===== config.mk =====
export PLATFORM = ihp-sg13g2
export DESIGN_NAME = icu_sequencer_flat
export DESIGN_NICKNAME = d
export VERILOG_FILES = /design/src/rtl/icu_sequencer_if.sv /design/src/rtl/icu_sequencer.sv /design/src/flat_wrapper.sv
export SDC_FILE = /design/constraint.sdc
export NUM_CORES = 1
export LEC_CHECK = 0
export ABC_AREA = 1
export BUFFER_PORTS_ARGS = -buffer_cell sg13g2_buf_2
export CORE_MARGIN = 35
export CORE_UTILIZATION = 50
export DETAILED_ROUTE_END_ITERATION = 12
export HOLD_SLACK_MARGIN = 0.03
export PLACE_DENSITY = 0.75
export RECOVER_POWER = 100
export SLEW_MARGIN = 20
export SYNTH_ARGS = -nofsm -noshare
export SYNTH_HDL_FRONTEND = slang
export SYNTH_SLANG_ARGS = --single-unit

===== constraint.sdc =====
create_clock -name clk -period 1 [get_ports clk]
set_input_delay 0.1 -clock clk [delete_from_list [all_inputs] [get_ports clk]]
set_output_delay 0.1 -clock clk [all_outputs]
set_load 0.03 [all_outputs]

===== src/rtl/icu_sequencer_if.sv =====
// Handshake bundle between the MC14500B ICU/reset module and the program sequencer.
// The master side drives the ICU flags and operand; the slave (sequencer) drives fetch control.
interface icu_sequencer_if #(
    parameter int ADDR_W      = 8,
    parameter int STACK_DEPTH = 4
) ();
    localparam int DEPTH_W = $clog2(STACK_DEPTH) + 1;

    logic                pc_reset;
    logic                jmp;
    logic                rtn;
    logic                flag_f;
    logic                flag_o;
    logic                resume;
    logic [ADDR_W-1:0]   jump_target;

    logic [ADDR_W-1:0]   pc;
    logic                fetch_en;
    logic                halted;
    logic                fault;
    logic [1:0]          fault_code;
    logic [DEPTH_W-1:0]  depth;
    logic                scan_done;

    modport master (
        output pc_reset, jmp, rtn, flag_f, flag_o, resume, jump_target,
        input  pc, fetch_en, halted, fault, fault_code, depth, scan_done
    );

    modport slave (
        input  pc_reset, jmp, rtn, flag_f, flag_o, resume, jump_target,
        output pc, fetch_en, halted, fault, fault_code, depth, scan_done
    );
endinterface


===== src/rtl/icu_sequencer.sv =====
// Program sequencer for the MC14500B ICU: owns the PC and return stack, and turns
// JMP/RTN/FLGF into calls, returns and halt while gating fetch around power-up reset.
module icu_sequencer #(
    parameter int ADDR_W      = 8,
    parameter int STACK_DEPTH = 4
) (
    input  logic           clk,
    input  logic           reset,
    icu_sequencer_if.slave bus
);
    localparam int IDX_W   = $clog2(STACK_DEPTH);
    localparam int DEPTH_W = IDX_W + 1;

    typedef enum logic [1:0] {
        S_IDLE,
        S_RUN,
        S_HALT,
        S_FAULT
    } state_e;

    localparam logic [1:0] CODE_NONE  = 2'b00;
    localparam logic [1:0] CODE_OVER  = 2'b01;
    localparam logic [1:0] CODE_UNDER = 2'b10;

    state_e             state_q, state_d;
    logic [ADDR_W-1:0]  pc_q, pc_d;
    logic [DEPTH_W-1:0] depth_q, depth_d;
    logic [1:0]         code_q, code_d;
    logic               armed_q, armed_d;
    logic               scan_q, scan_d;
    logic               push;

    logic [ADDR_W-1:0]  stack_q [STACK_DEPTH];
    logic [ADDR_W-1:0]  pc_inc;
    logic [IDX_W-1:0]   wr_idx;
    logic [IDX_W-1:0]   top_idx;

    assign pc_inc  = pc_q + ADDR_W'(1);
    assign wr_idx  = depth_q[IDX_W-1:0];
    // Wraps correctly when the stack is full: low bits are zero, minus one is the last slot.
    assign top_idx = depth_q[IDX_W-1:0] - IDX_W'(1);

    always_comb begin
        state_d = state_q;
        pc_d    = pc_q;
        depth_d = depth_q;
        code_d  = code_q;
        armed_d = armed_q;
        scan_d  = 1'b0;
        push    = 1'b0;

        if (bus.pc_reset) begin
            pc_d    = '0;
            depth_d = '0;
            code_d  = CODE_NONE;
            armed_d = 1'b1;
            state_d = S_IDLE;
        end else begin
            unique case (state_q)
                S_IDLE: begin
                    if (armed_q) state_d = S_RUN;
                end
                S_RUN: begin
                    scan_d = bus.flag_o;
                    // Return beats call, and both beat halt.
                    if (bus.rtn) begin
                        if (depth_q == '0) begin
                            state_d = S_FAULT;
                            code_d  = CODE_UNDER;
                        end else begin
                            pc_d    = stack_q[top_idx];
                            depth_d = depth_q - DEPTH_W'(1);
                        end
                    end else if (bus.jmp) begin
                        if (depth_q == DEPTH_W'(STACK_DEPTH)) begin
                            state_d = S_FAULT;
                            code_d  = CODE_OVER;
                        end else begin
                            push    = 1'b1;
                            pc_d    = bus.jump_target;
                            depth_d = depth_q + DEPTH_W'(1);
                        end
                    end else if (bus.flag_f) begin
                        pc_d    = pc_inc;
                        state_d = S_HALT;
                    end else begin
                        pc_d = pc_inc;
                    end
                end
                S_HALT: begin
                    if (bus.resume) state_d = S_RUN;
                end
                S_FAULT: begin
                    state_d = S_FAULT;
                end
                default: state_d = S_IDLE;
            endcase
        end
    end

    always_ff @(posedge clk) begin
        if (reset) begin
            state_q <= S_IDLE;
            pc_q    <= '0;
            depth_q <= '0;
            code_q  <= CODE_NONE;
            armed_q <= 1'b0;
            scan_q  <= 1'b0;
        end else begin
            state_q <= state_d;
            pc_q    <= pc_d;
            depth_q <= depth_d;
            code_q  <= code_d;
            armed_q <= armed_d;
            scan_q  <= scan_d;
        end
    end

    // Stack contents need no reset: depth alone decides which entries are live.
    always_ff @(posedge clk) begin
        if (push) stack_q[wr_idx] <= pc_inc;
    end

    assign bus.pc         = pc_q;
    assign bus.fetch_en   = (state_q == S_RUN);
    assign bus.halted     = (state_q == S_HALT);
    assign bus.fault      = (state_q == S_FAULT);
    assign bus.fault_code = code_q;
    assign bus.depth      = depth_q;
    assign bus.scan_done  = scan_q;
endmodule


===== src/flat_wrapper.sv =====
// flat-port wrapper written by rule: the top's interface ports become plain ports
module icu_sequencer_flat 
#(
    parameter int ADDR_W      = 8,
    parameter int STACK_DEPTH = 4
)
  (clk, reset, bus_pc_reset, bus_jmp, bus_rtn, bus_flag_f, bus_flag_o, bus_resume, bus_jump_target, bus_pc, bus_fetch_en, bus_halted, bus_fault, bus_fault_code, bus_depth, bus_scan_done);
  icu_sequencer_if #(.ADDR_W(ADDR_W), .STACK_DEPTH(STACK_DEPTH)) bus_i ();
  input  logic clk;
  input  logic reset;
  input wire logic [$bits(bus_i.pc_reset)-1:0] bus_pc_reset;
  input wire logic [$bits(bus_i.jmp)-1:0] bus_jmp;
  input wire logic [$bits(bus_i.rtn)-1:0] bus_rtn;
  input wire logic [$bits(bus_i.flag_f)-1:0] bus_flag_f;
  input wire logic [$bits(bus_i.flag_o)-1:0] bus_flag_o;
  input wire logic [$bits(bus_i.resume)-1:0] bus_resume;
  input wire logic [$bits(bus_i.jump_target)-1:0] bus_jump_target;
  output wire logic [$bits(bus_i.pc)-1:0] bus_pc;
  output wire logic [$bits(bus_i.fetch_en)-1:0] bus_fetch_en;
  output wire logic [$bits(bus_i.halted)-1:0] bus_halted;
  output wire logic [$bits(bus_i.fault)-1:0] bus_fault;
  output wire logic [$bits(bus_i.fault_code)-1:0] bus_fault_code;
  output wire logic [$bits(bus_i.depth)-1:0] bus_depth;
  output wire logic [$bits(bus_i.scan_done)-1:0] bus_scan_done;
  assign bus_i.pc_reset = bus_pc_reset;
  assign bus_i.jmp = bus_jmp;
  assign bus_i.rtn = bus_rtn;
  assign bus_i.flag_f = bus_flag_f;
  assign bus_i.flag_o = bus_flag_o;
  assign bus_i.resume = bus_resume;
  assign bus_i.jump_target = bus_jump_target;
  assign bus_pc = bus_i.pc;
  assign bus_fetch_en = bus_i.fetch_en;
  assign bus_halted = bus_i.halted;
  assign bus_fault = bus_i.fault;
  assign bus_fault_code = bus_i.fault_code;
  assign bus_depth = bus_i.depth;
  assign bus_scan_done = bus_i.scan_done;
  icu_sequencer #(.ADDR_W(ADDR_W), .STACK_DEPTH(STACK_DEPTH)) u_core (.clk(clk), .reset(reset), .bus(bus_i));
endmodule

===== ihp-sg13g2_excerpts/config.mk =====
# Some lines of ihp-sg13g2/config.mk
# A value set with ?= is a default, which the design's own settings replace.
export DONT_USE_CELLS += \
sg13g2_lgcp_1 \
sg13g2_sighold \
sg13g2_slgcp_1 \
sg13g2_dfrbp_2
export IO_PLACER_V ?= Metal2
export IO_PLACER_H ?= Metal3
export MIN_ROUTING_LAYER    ?= Metal2
export MAX_ROUTING_LAYER    ?= Metal5

===== ihp-sg13g2_excerpts/tech.lef =====
# Some lines of ihp-sg13g2/lef/sg13g2_tech.lef
LAYER Metal2
  TYPE ROUTING ;
  DIRECTION VERTICAL ;
  PITCH 0.48 ;
  WIDTH 0.20 ;
END Metal2
LAYER Metal3
  TYPE ROUTING ;
  DIRECTION HORIZONTAL ;
  PITCH 0.42 ;
  WIDTH 0.20 ;
END Metal3
LAYER Metal4
  TYPE ROUTING ;
  DIRECTION VERTICAL ;
  PITCH 0.48 ;
  WIDTH 0.20 ;
END Metal4
LAYER Metal5
  TYPE ROUTING ;
  DIRECTION HORIZONTAL ;
  PITCH 0.42 ;
  WIDTH 0.20 ;
END Metal5
# Some lines of ihp-sg13g2/lef/sg13g2_stdcell.lef
SITE CoreSite
  CLASS CORE ;
  SIZE 0.48 BY 3.78 ;
END CoreSite

===== ihp-sg13g2_excerpts/setRC.tcl =====
# Some lines of ihp-sg13g2/setRC.tcl
# Resistance in kohm and capacitance in pF, per um of wire. Final timing uses extracted values instead.
set_layer_rc -layer Metal2 -resistance 2.53519E-03 -capacitance 1.69121E-04
set_layer_rc -layer Metal3 -resistance 1.54329E-03 -capacitance 1.82832E-04
set_layer_rc -layer Metal4 -resistance 6.31424E-04 -capacitance 1.66454E-04
set_layer_rc -layer Metal5 -resistance 6.84051E-04 -capacitance 8.57431E-05
set_wire_rc -signal -resistance 2.07259E-03 -capacitance 1.73072E-04
set_wire_rc -clock -resistance 2.48603E-03 -capacitance 1.44812E-04

===== ihp-sg13g2_excerpts/cells.lib =====
/* An excerpt, not the whole library; the values are those that the flow read. Cells: for some kinds
   of gate, the type with the most total area after synthesis (run 1). Some cells of the worst setup
   path after synthesis (run 1) are included. Delay tables are given for some arcs of that path.
   Other cells, attributes and tables are omitted. */
/* ihp-sg13g2/lib/sg13g2_stdcell_typ_1p20V_25C.lib */
library (sg13g2_stdcell_typ_1p20V_25C) {
  delay_model : table_lookup;
  capacitive_load_unit (1,pf);
  leakage_power_unit : "1pW";
  time_unit : "1ns";
  voltage_unit : "1V";
  nom_temperature : 25;
  nom_voltage : 1.2;
  operating_conditions (sg13g2_stdcell_typ_1p20V_25C) {
    process : 1;
    temperature : 25;
    voltage : 1.2;
  }
  lu_table_template (TIMING_DELAY_7x7ds1) {
    variable_1 : input_net_transition;
    variable_2 : total_output_net_capacitance;
  }
  cell (sg13g2_a21oi_1) {
    area : 9.072;
    cell_leakage_power : 114.477;
    pin (Y) {
      direction : "output";
      function : "!((A1*A2)+B1)";
      timing () {
        related_pin : "A1";
        timing_sense : negative_unate;
        timing_type : combinational;
        cell_rise (TIMING_DELAY_7x7ds1) {
          index_1 ("0.0186, 0.0966, 0.174, 0.3294, 0.6408, 1.263, 2.5074");
          index_2 ("0.001, 0.0234, 0.039, 0.0648, 0.108, 0.18, 0.3");
          values ( \
            "0.0469102, 0.178703, 0.268736, 0.417645, 0.666346, 1.08112, 1.77306", \
            "0.0726478, 0.211162, 0.301619, 0.450773, 0.700058, 1.11469, 1.80719", \
            "0.0867366, 0.238452, 0.33006, 0.479457, 0.728737, 1.14493, 1.8359", \
            "0.104241, 0.286579, 0.384197, 0.536899, 0.787412, 1.20277, 1.8944", \
            "0.123357, 0.362764, 0.476565, 0.644055, 0.90416, 1.32262, 2.015", \
            "0.142695, 0.469674, 0.613915, 0.814119, 1.10644, 1.5496, 2.25152", \
            "0.167298, 0.610371, 0.806202, 1.06678, 1.42268, 1.93598, 2.69387" \
          );
        }
      }
    }
    pin (A1) {
      direction : "input";
      capacitance : 0.00301392;
      rise_capacitance : 0.00298592;
      fall_capacitance : 0.00304192;
    }
    pin (A2) {
      direction : "input";
      capacitance : 0.00304949;
      rise_capacitance : 0.00309582;
      fall_capacitance : 0.00300316;
    }
    pin (B1) {
      direction : "input";
      capacitance : 0.00287829;
      rise_capacitance : 0.0029488;
      fall_capacitance : 0.00280779;
    }
  }
  cell (sg13g2_buf_8) {
    area : 23.5872;
    pin (X) {
      direction : "output";
      function : "A";
      timing () {
        related_pin : "A";
        timing_sense : positive_unate;
        timing_type : combinational;
        cell_rise (TIMING_DELAY_7x7ds1) {
          index_1 ("0.0186, 0.0966, 0.174, 0.3294, 0.6408, 1.263, 2.5074");
          index_2 ("0.001, 0.1872, 0.312, 0.5184, 0.864, 1.44, 2.4");
          values ( \
            "0.0558704, 0.128711, 0.172578, 0.244419, 0.365035, 0.565099, 0.898737", \
            "0.0936785, 0.167695, 0.211413, 0.283443, 0.403843, 0.604508, 0.938082", \
            "0.118276, 0.194256, 0.23788, 0.309986, 0.430223, 0.630608, 0.964049", \
            "0.153844, 0.234287, 0.277558, 0.348997, 0.468887, 0.668695, 1.00243", \
            "0.202884, 0.292883, 0.335451, 0.406911, 0.526009, 0.725633, 1.05896", \
            "0.269509, 0.377137, 0.419155, 0.489546, 0.608051, 0.806617, 1.13888", \
            "0.359444, 0.487487, 0.536873, 0.606497, 0.725066, 0.923544, 1.25452" \
          );
        }
      }
    }
    pin (A) {
      direction : "input";
      capacitance : 0.00856578;
      rise_capacitance : 0.00870885;
      fall_capacitance : 0.00842272;
    }
  }
  cell (sg13g2_dfrbpq_1) {
    area : 48.9888;
    cell_leakage_power : 510.516;
    pin (Q) {
      direction : "output";
      function : "IQ";
    }
    pin (CLK) {
      direction : "input";
      capacitance : 0.00276968;
      rise_capacitance : 0.00296935;
      fall_capacitance : 0.00253673;
    }
    pin (D) {
      direction : "input";
      capacitance : 0.00141962;
      rise_capacitance : 0.00140953;
      fall_capacitance : 0.00142972;
    }
    pin (RESET_B) {
      direction : "input";
      capacitance : 0.00508666;
      rise_capacitance : 0.00509659;
      fall_capacitance : 0.00507838;
    }
    ff (IQ,IQN) {
      clear : "RESET_B'";
      clocked_on : "CLK";
      next_state : "D";
    }
  }
  cell (sg13g2_mux2_1) {
    area : 18.144;
    cell_leakage_power : 246.339;
    pin (X) {
      direction : "output";
      function : "(!S*A0)+(S*A1)";
    }
    pin (A0) {
      direction : "input";
      capacitance : 0.00278055;
      rise_capacitance : 0.00282301;
      fall_capacitance : 0.00273808;
    }
    pin (A1) {
      direction : "input";
      capacitance : 0.00288461;
      rise_capacitance : 0.0029269;
      fall_capacitance : 0.00284232;
    }
    pin (S) {
      direction : "input";
      capacitance : 0.00505031;
      rise_capacitance : 0.00509659;
      fall_capacitance : 0.00500403;
    }
  }
  cell (sg13g2_nor2_1) {
    area : 7.2576;
    cell_leakage_power : 82.9235;
    pin (Y) {
      direction : "output";
      function : "!(A+B)";
    }
    pin (A) {
      direction : "input";
      capacitance : 0.00304068;
      rise_capacitance : 0.00301218;
      fall_capacitance : 0.00306918;
    }
    pin (B) {
      direction : "input";
      capacitance : 0.00291906;
      rise_capacitance : 0.00299277;
      fall_capacitance : 0.00284534;
    }
  }
  cell (sg13g2_nor3_2) {
    area : 16.3296;
    pin (Y) {
      direction : "output";
      function : "!(A+B+C)";
      timing () {
        related_pin : "C";
        timing_sense : negative_unate;
        timing_type : combinational;
        cell_rise (TIMING_DELAY_7x7ds1) {
          index_1 ("0.0186, 0.0966, 0.174, 0.3294, 0.6408, 1.263, 2.5074");
          index_2 ("0.001, 0.0468, 0.078, 0.1296, 0.216, 0.36, 0.6");
          values ( \
            "0.0462979, 0.253526, 0.390759, 0.617562, 0.997037, 1.62928, 2.68308", \
            "0.0695274, 0.282839, 0.420789, 0.648393, 1.02916, 1.66096, 2.71514", \
            "0.0837911, 0.313448, 0.451341, 0.678827, 1.05892, 1.69223, 2.74592", \
            "0.103388, 0.372808, 0.514885, 0.74282, 1.1224, 1.75539, 2.80949", \
            "0.131708, 0.469908, 0.631673, 0.872589, 1.25616, 1.88833, 2.94145", \
            "0.171893, 0.606864, 0.806901, 1.08925, 1.50625, 2.1514, 3.20189", \
            "0.229713, 0.794729, 1.05377, 1.40776, 1.91268, 2.63493, 3.73142" \
          );
        }
      }
    }
    pin (A) {
      direction : "input";
      capacitance : 0.00575969;
      rise_capacitance : 0.00569391;
      fall_capacitance : 0.00582547;
    }
    pin (B) {
      direction : "input";
      capacitance : 0.0057518;
      rise_capacitance : 0.00575015;
      fall_capacitance : 0.00575344;
    }
    pin (C) {
      direction : "input";
      capacitance : 0.00557185;
      rise_capacitance : 0.00574315;
      fall_capacitance : 0.00540054;
    }
  }
  cell (sg13g2_o21ai_1) {
    area : 9.072;
    cell_leakage_power : 126.64;
    pin (Y) {
      direction : "output";
      function : "!((A1+A2)*B1)";
    }
    pin (A1) {
      direction : "input";
      capacitance : 0.00337155;
      rise_capacitance : 0.00346418;
      fall_capacitance : 0.00327892;
    }
    pin (A2) {
      direction : "input";
      capacitance : 0.0033406;
      rise_capacitance : 0.00352754;
      fall_capacitance : 0.00315366;
    }
    pin (B1) {
      direction : "input";
      capacitance : 0.00320963;
      rise_capacitance : 0.00329962;
      fall_capacitance : 0.00311964;
    }
  }
}

== The excerpt's cells in the synthesized netlist (run 1) ==
{| class="wikitable"
|+ Cells by type
! cell type !! number !! total area (µm²)
|-
| dfrbpq_1 || 49 || 2400.5
|-
| a21oi_1 || 38 || 344.7
|-
| nor2_1 || 42 || 304.8
|-
| o21ai_1 || 24 || 217.7
|-
| mux2_1 || 8 || 145.2
|-
| buf_8 || 3 || 70.8
|-
| nor3_2 || 3 || 49.0
|-
| types not in the excerpt (24) || 118 || 1059.2
|-
| total || 285 || 4591.9
|}

== Slew, load and delay along the worst setup path after synthesis (run 1) ==
OpenSTA, ideal clock, no wires.

* Kind: flip-flop to flip-flop
* Launch clock arrival: 0.0000 ns

{| class="wikitable"
|+ Arcs
! cell type !! pins !! edge in and out !! slew at the input (ns) !! load (pF) !! arc delay (ns) !! arrival at the output (ns)
|-
| dfrbpq_1 || CLK to Q || rise to rise || 0.0000 || 0.0387 || 0.2549 || 0.2549
|-
| buf_8 || A to X || rise to rise || 0.1644 || 0.0306 || 0.1273 || 0.3822
|-
| nand3_1 || A to Y || rise to fall || 0.0353 || 0.0159 || 0.1414 || 0.5236
|-
| nor3_2 || C to Y || fall to rise || 0.1668 || 0.0141 || 0.1476 || 0.6712
|-
| nand2_1 || A to Y || rise to fall || 0.1417 || 0.0087 || 0.1035 || 0.7747
|-
| nand2b_1 || B to Y || fall to rise || 0.0808 || 0.0058 || 0.0639 || 0.8386
|-
| nand2_1 || A to Y || rise to fall || 0.0499 || 0.0150 || 0.1027 || 0.9413
|-
| a21oi_1 || A1 to Y || fall to rise || 0.0996 || 0.0014 || 0.0757 || 1.0171
|}

* Data arrival time: 1.0171 ns
* Data required time: 0.8770 ns
* Setup slack: -0.1401 ns

==> results.py, run 1 <==
metrics = {
    "floorplan": {
        "number_of_cell_rows": 24,
        "core_mm2": 0.008666,
        "nWellTaps": 0,
        "die_height_um": 165.8,
        "die_w_um": 165.8,
        "boundaryPins": 33,
        "start_util_pct": 52.99,
        "dieArea_mm2": 0.02750,
    },
    "placed_design": {
        "placedCellCount": 401,
        "dp_worst_setup_slack_ns": -0.1418,
        "detail_placement_hpwl_um": 7341,
        "port_buffers": 32,
        "finalWeightedCongestion": 0.5103,
    },
    "drt": {
        "routed_via_density": 5.292,
        "num_vias": 2318,
        "drt-wirelength-per-cell_um": 22.39,
        "detail_route.iter0.violations": 151,
        "dr.pass1.iters": 4,
        "drc": 0,
        "drtAntennaViolNets": 0,
        "detail_route.wirelength_um": 9808,
    },
    "sta": {
        "clock-skew-final_ns": 0.006647,
        "layout_worst_path_cycle_share_pct": 107.4,
        "report.final.hold_viol_count": 0,
        "rsz0062_at_grt": "true",
        "max_slew.worst_pin.slew_ns": 0.1799,
        "setup_violations": 19,
        "fanout_violations": 0,
        "finalWorstSetupSlack_ns": -0.07358,
        "timing.max_slew.rel_slack_pct": 92.83,
        "slew_violations": 0,
        "layout_min_cycle_time_ns": 1.074,
        "final.hold.worst_slack_ns": 0.05659,
        "fmax_mhz": 931.5,
    },
    "logic_synthesis": {
        "mappedNetlistArea_mm2": 0.004592,
        "avgSynthCellArea_um2": 16.11,
        "yosysUniqueCellTypes": 31,
        "synthDominantCellAreaShare_pct": 52.28,
        "yosysSeqAreaShare_pct": 52.28,
        "post_synth_inst_count": 285,
        "synthDominantAreaCellType": "sg13g2_dfrbpq_1",
        "synthTopCellsByArea": "sg13g2_dfrbpq_1 52%, sg13g2_a21oi_1 7.5%, sg13g2_nor2_1 6.6%",
        "synth-seq-cells": 49,
        "yosysWarningCount": 1,
    },
    "final_layout": {
        "design.final.nets": 449,
        "post_route_cells_drive_above_1_share_pct": 24.66,
        "utilization_pct": 70.00,
        "n_antenna_cell": 0,
        "synthToLayoutAreaGrowth_pct": 32.08,
        "fillers": 420,
        "finish.cell_count_without_fillers": 438,
    },
    "global_route": {
        "grt_pass1_wl_um": 14570,
        "antenna_violations_before_repair": 0,
        "gr-total-overflow": 0,
        "grt_usage_pct": 4.625,
        "first_global_vias": 2248,
        "grt_start_max_net_pins": 9,
    },
    "clocking": {
        "htreeDepth": 3,
        "clock_tree.root_cell": "sg13g2_buf_4",
        "cts_tree": "done",
        "clk_path_buf_depth": 2,
        "clk_latency_ns": 0.24,
        "clk_transition_reported_paths_ns": 0.05,
        "tritoncts.num_buffers": 9,
        "numClockSinks": 49,
    },
    "flow_run": {
        "maxCapViolCount": 0,
    },
    "critical_path": {
        "largest_fanout_of_any_net_on_the_critical_path": 8,
        "r2r-start": "u_core.bus.depth[0]",
        "timing.setup.critical_path_class": "flip-flop to flip-flop",
        "worst_setup_path_end_kind": "flip-flop",
        "reg2reg_depth": 8,
        "cp_data_arrival_time_ns": 1.18,
        "cp-start-kind": "flip-flop",
        "timing.reg2reg.setup_slack_ns": -0.07,
        "cp-endpoint": "u_core.bus.pc[7]",
        "worstReg2RegEnd": "u_core.bus.pc[7]",
        "critPathLaunch": "u_core.bus.depth[0]",
        "worst_ep_required_time_ns": 1.11,
    },
    "power": {
        "total_power_mw": 3.987,
        "power_leakage_nw": 196.1,
        "power_density_mw_per_mm2": 657.4,
        "power.ir.vdd_worst_uv": 8350,
    },
    "hold_path": {
        "min_delay_path_depth": 3,
        "holdCritPathClass": "input pin to flip-flop",
        "holdCritStartpoint": "bus_pc_reset",
    },
    "status": {
        "violations_in_the_final_reports": "setup timing",
        "status": "complete, but fails checks",
    },
}
-- layout by cell type, fill, tap and decap left out, types with 13 or more instances in the layout --
cell / count
sg13g2_buf_1: 54
sg13g2_tiehi: 49
sg13g2_dfrbpq_1: 43
sg13g2_nor2_1: 35
sg13g2_a21oi_1: 30
sg13g2_buf_2: 29
sg13g2_inv_1: 28
sg13g2_o21ai_1: 24
sg13g2_nor2b_1: 17
sg13g2_nor2_2: 13
sg13g2_buf_4: 13
-- registers in the layout, indices dropped and copies added (netlist names) --
register / count
u_core.state_q: 2
u_core.bus.depth: 3
u_core.bus.scan_done: 1
u_core.bus.fault_code: 2
u_core.armed_q: 1
u_core.stack_q: 32
u_core.bus.pc: 8
-- metal layers --
metal	global-route usage, %	up-vias	wire length [um]
Metal4	0	0	214
Metal2	11.72	1043	5623
Metal5	0	-	0
Metal1	-	1240	-
Metal3	7.245	35	3971
-- stage by stage --
step                      cell area [um^2]  setup TNS (ns)
after floorplan                       4962          -1.313
after global placement                5489          -1.202
after detailed placement              5489          -1.669
after CTS                             5795         -0.4096
after global routing                  6066          -2.895
final                                 6066         -0.7625
-- worst min-delay path by stage --
stage                          end  slack (ns)
floorplan           u_core.armed_q        0.15
global placement    u_core.armed_q        0.22
detailed placement  u_core.armed_q        0.22
CTS                 u_core.armed_q        0.04
global route        u_core.armed_q        0.04
finish              u_core.armed_q        0.06
-- cell type report --
class	instances	area [um^2]	share of cell area [%]
Clock buffer	9	130.6	2.154
Sequential cell	49	2411	39.75
Tie cell	49	355.6	5.863
Multi-Input combinational cell	199	2019	33.29
Timing Repair Buffer	97	934.4	15.41
Clock inverter	7	38.10	0.6282
Inverter	28	176.0	2.902
-- power breakdown --
part	switching, mW	internal [mW]
Combinational	0.197	0.169
Sequential	0.0430	2.78
Clock	0.441	0.353
Total	0.681	3.31
-- critical path: stages, from the launching register on --
cell             delay (ns)
sg13g2_dfrbpq_2        0.23
sg13g2_nor2_2          0.08
sg13g2_inv_1           0.09
sg13g2_nor2_2          0.11
sg13g2_a21oi_2         0.13
sg13g2_buf_8           0.12
sg13g2_o21ai_1         0.04
sg13g2_nor2_1          0.06
sg13g2_a21oi_1         0.08
-- cell usage after synthesis --
| cell type | count |
|---|---|
| sg13g2_dfrbpq_1 | 49 |
| sg13g2_nor2_1 | 42 |
| sg13g2_a21oi_1 | 38 |
| sg13g2_inv_1 | 25 |
| sg13g2_o21ai_1 | 24 |
| sg13g2_nor2b_1 | 19 |
| sg13g2_nand2_1 | 18 |
| sg13g2_a22oi_1 | 10 |
| sg13g2_mux2_1 | 8 |
| sg13g2_nor2_2 | 6 |
| sg13g2_nand3_1 | 5 |
| sg13g2_nor4_1 | 5 |
| sg13g2_a21oi_2 | 4 |
| sg13g2_buf_2 | 3 |
| sg13g2_buf_8 | 3 |
| sg13g2_nand2_2 | 3 |
| sg13g2_nand2b_1 | 3 |
| sg13g2_nor3_2 | 3 |
| sg13g2_xnor2_1 | 3 |
| sg13g2_inv_2 | 2 |
| sg13g2_xor2_1 | 2 |
| sg13g2_a21o_1 | 1 |
| sg13g2_and3_1 | 1 |
| sg13g2_buf_1 | 1 |
| sg13g2_buf_4 | 1 |
| sg13g2_inv_4 | 1 |
| sg13g2_nand2b_2 | 1 |
| sg13g2_nand4_1 | 1 |
| sg13g2_nor2b_2 | 1 |
| sg13g2_or2_2 | 1 |
| sg13g2_tiehi | 1 |
-- logic make-up (layout without fill, tap and decap cells) --
group / after synthesis / after routing / synth area share, %
and+or+nand+nor: 109 / 109 / 20.55
AOI/OAI and AO/OA: 77 / 77 / 16.15
DFF: 49 / 49 / 52.28
buffers and inverters: 36 / 141 / 6.125
muxes: 8 / 8 / 3.161
xor gates and xnor gates: 5 / 5 / 1.581
other: 1 / 49 / 0.1581
-- timing repair --
item                       CTS  global route
hold endpoints to repair     2             0
cloned                       0             0
gates resized for setup     11            44
setup endpoints to repair   29            40
pin swaps                    7            11
hold buffers                 2             0
setup buffers                6            13
(Power assumes the default switching activity.)
==> inputs of run 2 (changes only) <==
--- a/config.mk
+++ b/config.mk
@@ -10,7 +10,7 @@
 export CORE_MARGIN = 35
 export CORE_UTILIZATION = 50
 export DETAILED_ROUTE_END_ITERATION = 12
-export HOLD_SLACK_MARGIN = 0.03
+export HOLD_SLACK_MARGIN = 0.15
 export PLACE_DENSITY = 0.75
 export RECOVER_POWER = 100
 export SLEW_MARGIN = 20
==> run 2 against run 1 <==
Effect of this change: the run still ends with setup timing unresolved; sequential power about the same; largest cell class unchanged; clock power up 0.9%; first-iteration DRC count up 2.0%; highest routed layer unchanged.
==> results.py, run 2 (synthesized netlist as in run 1, its figures left out) <==
metrics = {
    "status": {
        "status": "complete, but fails checks",
        "violations_in_the_final_reports": "setup timing",
    },
    "sta": {
        "slew_violations": 0,
        "layout_min_cycle_time_ns": 1.060,
        "report.final.hold_viol_count": 0,
        "fmax_mhz": 943.8,
        "max_slew.worst_pin.slew_ns": 0.1808,
        "timing.max_slew.rel_slack_pct": 92.79,
        "setup_violations": 19,
        "finalWorstSetupSlack_ns": -0.05952,
        "fanout_violations": 0,
        "clock-skew-final_ns": 0.007183,
        "layout_worst_path_cycle_share_pct": 106.0,
        "rsz0062_at_grt": "true",
        "final.hold.worst_slack_ns": 0.1610,
    },
    "drt": {
        "drt-wirelength-per-cell_um": 22.95,
        "detail_route.iter0.violations": 154,
        "routed_via_density": 5.440,
        "drc": 0,
        "drtAntennaViolNets": 0,
        "dr.pass1.iters": 4,
        "num_vias": 2410,
        "detail_route.wirelength_um": 10170,
    },
    "critical_path": {
        "critical_path_cell_count": 9,
        "cp_data_arrival_time_ns": 1.17,
        "r2r-start": "u_core.state_q[1]",
        "reg2reg_depth": 9,
        "worst-path-buf-inv": 4,
        "timing.setup.critical_path_class": "flip-flop to flip-flop",
        "cpLargestDelayFamily": "simple AND/OR/NAND/NOR gates",
        "path_cells": "inv_4, nand2_2, nor3_2, inv_2, nor3_2, buf_2, buf_8, nand2_2, o21ai_1",
        "cp-start-kind": "flip-flop",
        "worst_ep_required_time_ns": 1.11,
        "worst_setup_path_end_kind": "flip-flop",
        "timing.reg2reg.setup_slack_ns": -0.06,
        "timing.critical_path.slowest_stage_cell": "sg13g2_dfrbpq_2",
        "largest_fanout_of_any_net_on_the_critical_path": 8,
        "crit_path_max_incr_delay_ns": 0.20,
        "worstReg2RegEnd": "u_core.stack_q[0][4]",
    },
    "final_layout": {
        "fillers": 394,
        "n_antenna_cell": 0,
        "top_register": "u_core.stack_q",
        "post_route_cells_drive_above_1_share_pct": 25.73,
        "synthToLayoutAreaGrowth_pct": 35.08,
        "mostFrequentLayoutCell": "sg13g2_tiehi",
        "design.final.nets": 454,
        "mostFrequentLayoutCells": "49 x sg13g2_tiehi, 47 x sg13g2_buf_1, 43 x sg13g2_dfrbpq_1, 35 x sg13g2_nor2_1, 33 x sg13g2_buf_2",
        "largest_register_ffs": 32,
        "finish.cell_count_without_fillers": 443,
    },
    "placed_design": {
        "placedCellCount": 401,
        "port_buffers": 32,
        "finalWeightedCongestion": 0.5103,
        "dp_worst_setup_slack_ns": -0.1418,
        "detail_placement_hpwl_um": 7341,
    },
    "floorplan": {
        "core_mm2": 0.008666,
        "nWellTaps": 0,
        "boundaryPins": 33,
        "dieArea_mm2": 0.02750,
        "start_util_pct": 52.99,
        "number_of_cell_rows": 24,
        "die_w_um": 165.8,
        "die_height_um": 165.8,
    },
    "hold_path": {
        "min_delay_path_depth": 5,
        "holdCritStartpoint": "bus_jump_target[4]",
        "holdCritPathClass": "input pin to flip-flop",
        "end_point_of_the_worst_hold_path": "u_core.bus.pc[4]",
    },
    "global_route": {
        "grt_usage_pct": 4.715,
        "grt_start_max_net_pins": 9,
        "first_global_vias": 2315,
        "gr-total-overflow": 0,
        "grt_pass1_wl_um": 14880,
        "antenna_violations_before_repair": 0,
    },
    "clocking": {
        "clk_latency_ns": 0.24,
        "htreeDepth": 3,
        "clk_path_buf_depth": 2,
        "tritoncts.num_buffers": 9,
        "clk_transition_reported_paths_ns": 0.05,
        "numClockSinks": 49,
        "clock_tree.root_cell": "sg13g2_buf_4",
        "cts_tree": "done",
    },
    "flow_run": {
        "maxCapViolCount": 0,
    },
    "power": {
        "power_leakage_nw": 195.4,
        "power.ir.vdd_worst_uv": 6368,
        "power_density_mw_per_mm2": 646.8,
    },
}
## run 2: tightest hold or removal path: cells and delay by family
kind,cells,cell delay (ns)
compound gates,2,0.12
buf+inv,2,0.09
simple gates,1,0.06
## run 2: metrics by stage
stage	util, %	instance area [um^2]	setup TNS, ns	power, mW
2_1_floorplan	-	4962	-1.313	3.062
3_3_place_gp	63.34	5489	-1.202	3.146
3_5_place_dp	63.34	5489	-1.669	3.154
4_1_cts	67.82	5877	-0.4096	3.965
5_1_grt	71.59	6203	-2.934	4.155
6_report	71.59	6203	-0.7612	4.012
## run 2: metal layers
layer   vias to the layer above  global-route usage (%)  routed length, um
Metal2                     1068                   11.97               5578
Metal3                       94                   7.369               4009
Metal4                        0                       0                580
Metal1                     1248                       -                  -
Metal5                        -                       0                  0
## run 2: area by class of cell
type                            instances  area (um^2)  share of cell area, %
Sequential cell                        49         2411                  38.87
Clock inverter                          7        38.10                 0.6142
Multi-Input combinational cell        199         2014                  32.47
Timing Repair Buffer                  102         1065                  17.17
Tie cell                               49        355.6                  5.733
Clock buffer                            9        130.6                  2.106
Inverter                               28        188.7                  3.042
## run 2: how the worst max path moves through the flow
stage	start	end	slack (ns)
after detailed placement	u_core.bus.pc[0]	u_core.stack_q[1][6]	-0.14
after CTS	u_core.bus.pc[2]	u_core.stack_q[3][7]	-0.06
after global placement	u_core.bus.pc[2]	u_core.stack_q[2][6]	-0.10
after global routing	u_core.state_q[1]	u_core.stack_q[0][4]	-0.15
final	u_core.state_q[1]	u_core.stack_q[0][4]	-0.06
after floorplan	u_core.bus.pc[0]	u_core.stack_q[3][6]	-0.10
## run 2: what timing repair did
action,in CTS,in global routing
resized for setup,11,42
cloned,0,0
setup buffers,6,13
hold endpoints to repair,7,1
pin swaps,7,10
hold buffers,7,1
endpoints found under the setup margin,29,40
## run 2: power breakdown
group / switching (mW) / internal [mW]
registers: 0.0424 / 2.78
clock network: 0.448 / 0.353
logic: 0.201 / 0.184
==> inputs of run 3 (changes only) <==
--- a/config.mk
+++ b/config.mk
@@ -17,3 +17,4 @@
 export SYNTH_ARGS = -nofsm -noshare
 export SYNTH_HDL_FRONTEND = slang
 export SYNTH_SLANG_ARGS = --single-unit
+export TNS_END_PERCENT = 1
==> run 3 against run 2 <==
Effect of this change: the flow still finishes with violations (setup timing); clock skew shrank 0.0025 ns; register-to-register slack lost 0.03 ns; critical path depth shrank 1; design area shrank 2.4%; die area is the same; setup slack lost 0.033 ns; non-clock buffer count shrank 3; critical endpoint is now u_core.stack_q[2][6]; first-iteration DRC count shrank 36%; via count shrank 6.0%; global-route usage is essentially flat; core utilization shrank 1.7 points.
==> results.py, run 3 (synthesized netlist as in run 1, its figures left out) <==
metrics = {
    "sta": {
        "tns_ns": -1.037,
        "layout_min_cycle_time_ns": 1.093,
        "finalWorstSetupSlack_ns": -0.09265,
        "max_slew.worst_pin.slew_ns": 0.1679,
        "fanout_violations": 0,
        "setup_violations": 20,
        "final.hold.worst_slack_ns": 0.1703,
        "fmax_mhz": 915.2,
        "clock-skew-final_ns": 0.004670,
        "report.final.hold_viol_count": 0,
        "rsz0062_at_grt": "true",
        "layout_worst_path_cycle_share_pct": 109.3,
        "timing.max_slew.rel_slack_pct": 93.30,
        "slew_violations": 0,
    },
    "floorplan": {
        "die_w_um": 165.8,
        "number_of_cell_rows": 24,
        "core_mm2": 0.008666,
        "boundaryPins": 33,
        "start_util_pct": 52.99,
        "die_height_um": 165.8,
        "dieArea_mm2": 0.02750,
        "nWellTaps": 0,
    },
    "clocking": {
        "tritoncts.num_buffers": 9,
        "cts_tree": "done",
        "clk_transition_reported_paths_ns": 0.05,
        "htreeDepth": 3,
        "clock_tree.root_cell": "sg13g2_buf_4",
        "clk_latency_ns": 0.23,
        "numClockSinks": 49,
        "clk_path_buf_depth": 2,
    },
    "critical_path": {
        "worst-path-buf-inv": 2,
        "cp-start-kind": "flip-flop",
        "largest_fanout_of_any_net_on_the_critical_path": 4,
        "critical_path_cell_count": 8,
        "path_cells": "nand3_1, buf_4, nor3_2, buf_2, nand2_2, nand2b_1, nand2_2, a21oi_2",
        "cp_data_arrival_time_ns": 1.20,
        "timing.reg2reg.setup_slack_ns": -0.09,
        "r2r-start": "u_core.bus.pc[2]",
        "worst_setup_path_end_kind": "flip-flop",
        "worstReg2RegEnd": "u_core.stack_q[2][6]",
        "library_cell_appearing_most_often_on_the_critical_path": "sg13g2_nand2_2",
        "worst_ep_required_time_ns": 1.11,
        "cpLargestDelayFamily": "simple AND/OR/NAND/NOR gates",
        "crit_path_max_incr_delay_ns": 0.19,
        "timing.setup.critical_path_class": "flip-flop to flip-flop",
        "reg2reg_depth": 8,
        "timing.critical_path.slowest_stage_cell": "sg13g2_dfrbpq_1",
    },
    "final_layout": {
        "largest_register_ffs": 32,
        "utilization_pct": 69.87,
        "mostFrequentLayoutCells": "49 x sg13g2_tiehi, 44 x sg13g2_dfrbpq_1, 42 x sg13g2_buf_2, 42 x sg13g2_buf_1, 38 x sg13g2_nor2_1",
        "fillers": 408,
        "synthToLayoutAreaGrowth_pct": 31.85,
        "design.final.nets": 451,
        "post_route_cells_drive_above_1_share_pct": 24.09,
        "mostFrequentLayoutCell": "sg13g2_tiehi",
        "n_antenna_cell": 0,
        "top_register": "u_core.stack_q",
        "layout.cell_area.non_filler_mm2": 0.006055,
    },
    "drt": {
        "drc": 0,
        "num_vias": 2265,
        "detail_route.iter0.violations": 98,
        "drt-wirelength-per-cell_um": 21.72,
        "detail_route.wirelength_um": 9558,
        "dr.pass1.iters": 4,
        "drtAntennaViolNets": 0,
        "routed_via_density": 5.148,
    },
    "hold_path": {
        "min_delay_path_depth": 5,
        "holdCritPathClass": "input pin to flip-flop",
        "end_point_of_the_worst_hold_path": "u_core.bus.pc[7]",
        "holdCritStartpoint": "bus_jump_target[7]",
    },
    "flow_run": {
        "maxCapViolCount": 0,
    },
    "global_route": {
        "grt_usage_pct": 4.674,
        "antenna_violations_before_repair": 0,
        "gr-total-overflow": 0,
        "grt_start_max_net_pins": 9,
        "first_global_vias": 2277,
        "grt_pass1_wl_um": 14800,
    },
    "placed_design": {
        "detail_placement_hpwl_um": 7650,
        "port_buffers": 32,
        "post_dp_cell_area_mm2": 0.005576,
        "dp_worst_setup_slack_ns": -0.1451,
        "finalWeightedCongestion": 0.5062,
    },
    "status": {
        "status": "complete, but fails checks",
        "violations_in_the_final_reports": "setup timing",
    },
    "power": {
        "power.ir.vdd_worst_uv": 5653,
        "power_density_mw_per_mm2": 654.4,
        "power_leakage_nw": 199.8,
    },
}
-- run 3: worst max path at each step --
stage / start / to / slack, ns
2_1_floorplan: u_core.bus.pc[0] / u_core.stack_q[3][6] / -0.10
3_3_place_gp: u_core.bus.pc[2] / u_core.stack_q[1][6] / -0.05
3_5_place_dp: u_core.bus.pc[0] / u_core.stack_q[2][6] / -0.15
4_1_cts: u_core.bus.pc[1] / u_core.stack_q[3][7] / -0.09
5_1_grt: u_core.bus.pc[2] / u_core.stack_q[2][6] / -0.19
6_report: u_core.bus.pc[2] / u_core.stack_q[2][6] / -0.09
-- run 3: power by group --
| group | internal (mW) | total [mW] | switching [mW] |
|---|---|---|---|
| Clock | 0.353 | 0.795 | 0.442 |
| Sequential | 2.78 | 2.82 | 0.0385 |
| Combinational | 0.161 | 0.345 | 0.185 |
| Total | 3.30 | 3.96 | 0.665 |
-- run 3: worst register-to-register path: cells and delay by family, from the launching register on --
family / cells / stage delay (ns)
buffers and inverters: 2 / 0.23
and+or+nand+nor: 5 / 0.46
AOI/OAI and AO/OA: 1 / 0.10
DFF: 1 / 0.19
-- run 3: cell type report --
class                      count  area [um^2]  area share (%)
multi-input combinational    199         1980           32.69
inverter                      28        170.6           2.817
tie                           49        355.6           5.874
clock inverter                 7        38.10          0.6293
clock buffer                   9        130.6           2.158
timing repair buffer          99        970.7           16.03
sequential                    49         2410           39.80
-- run 3: routing by layer --
layer	part of all wire [%]	wire, um	global-route usage (%)
Metal2	57	5433	12.36
Metal3	39	3759	6.911
Metal4	3.8	365	0
Metal5	0	0	0
-- run 3: repair_timing --
item,in CTS,in global routing
resized for setup,14,22
hold endpoints to repair,7,0
setup buffers,4,2
endpoints found under the setup margin,30,46
cloned,0,0
pin swaps,6,7
hold buffers,7,0
-- run 3: through the flow --
step,instances,total power [mW]
4_1_cts,438,3.970
3_3_place_gp,411,3.149
2_1_floorplan,333,3.058
6_report,440,3.962
3_5_place_dp,411,3.161
5_1_grt,440,4.097
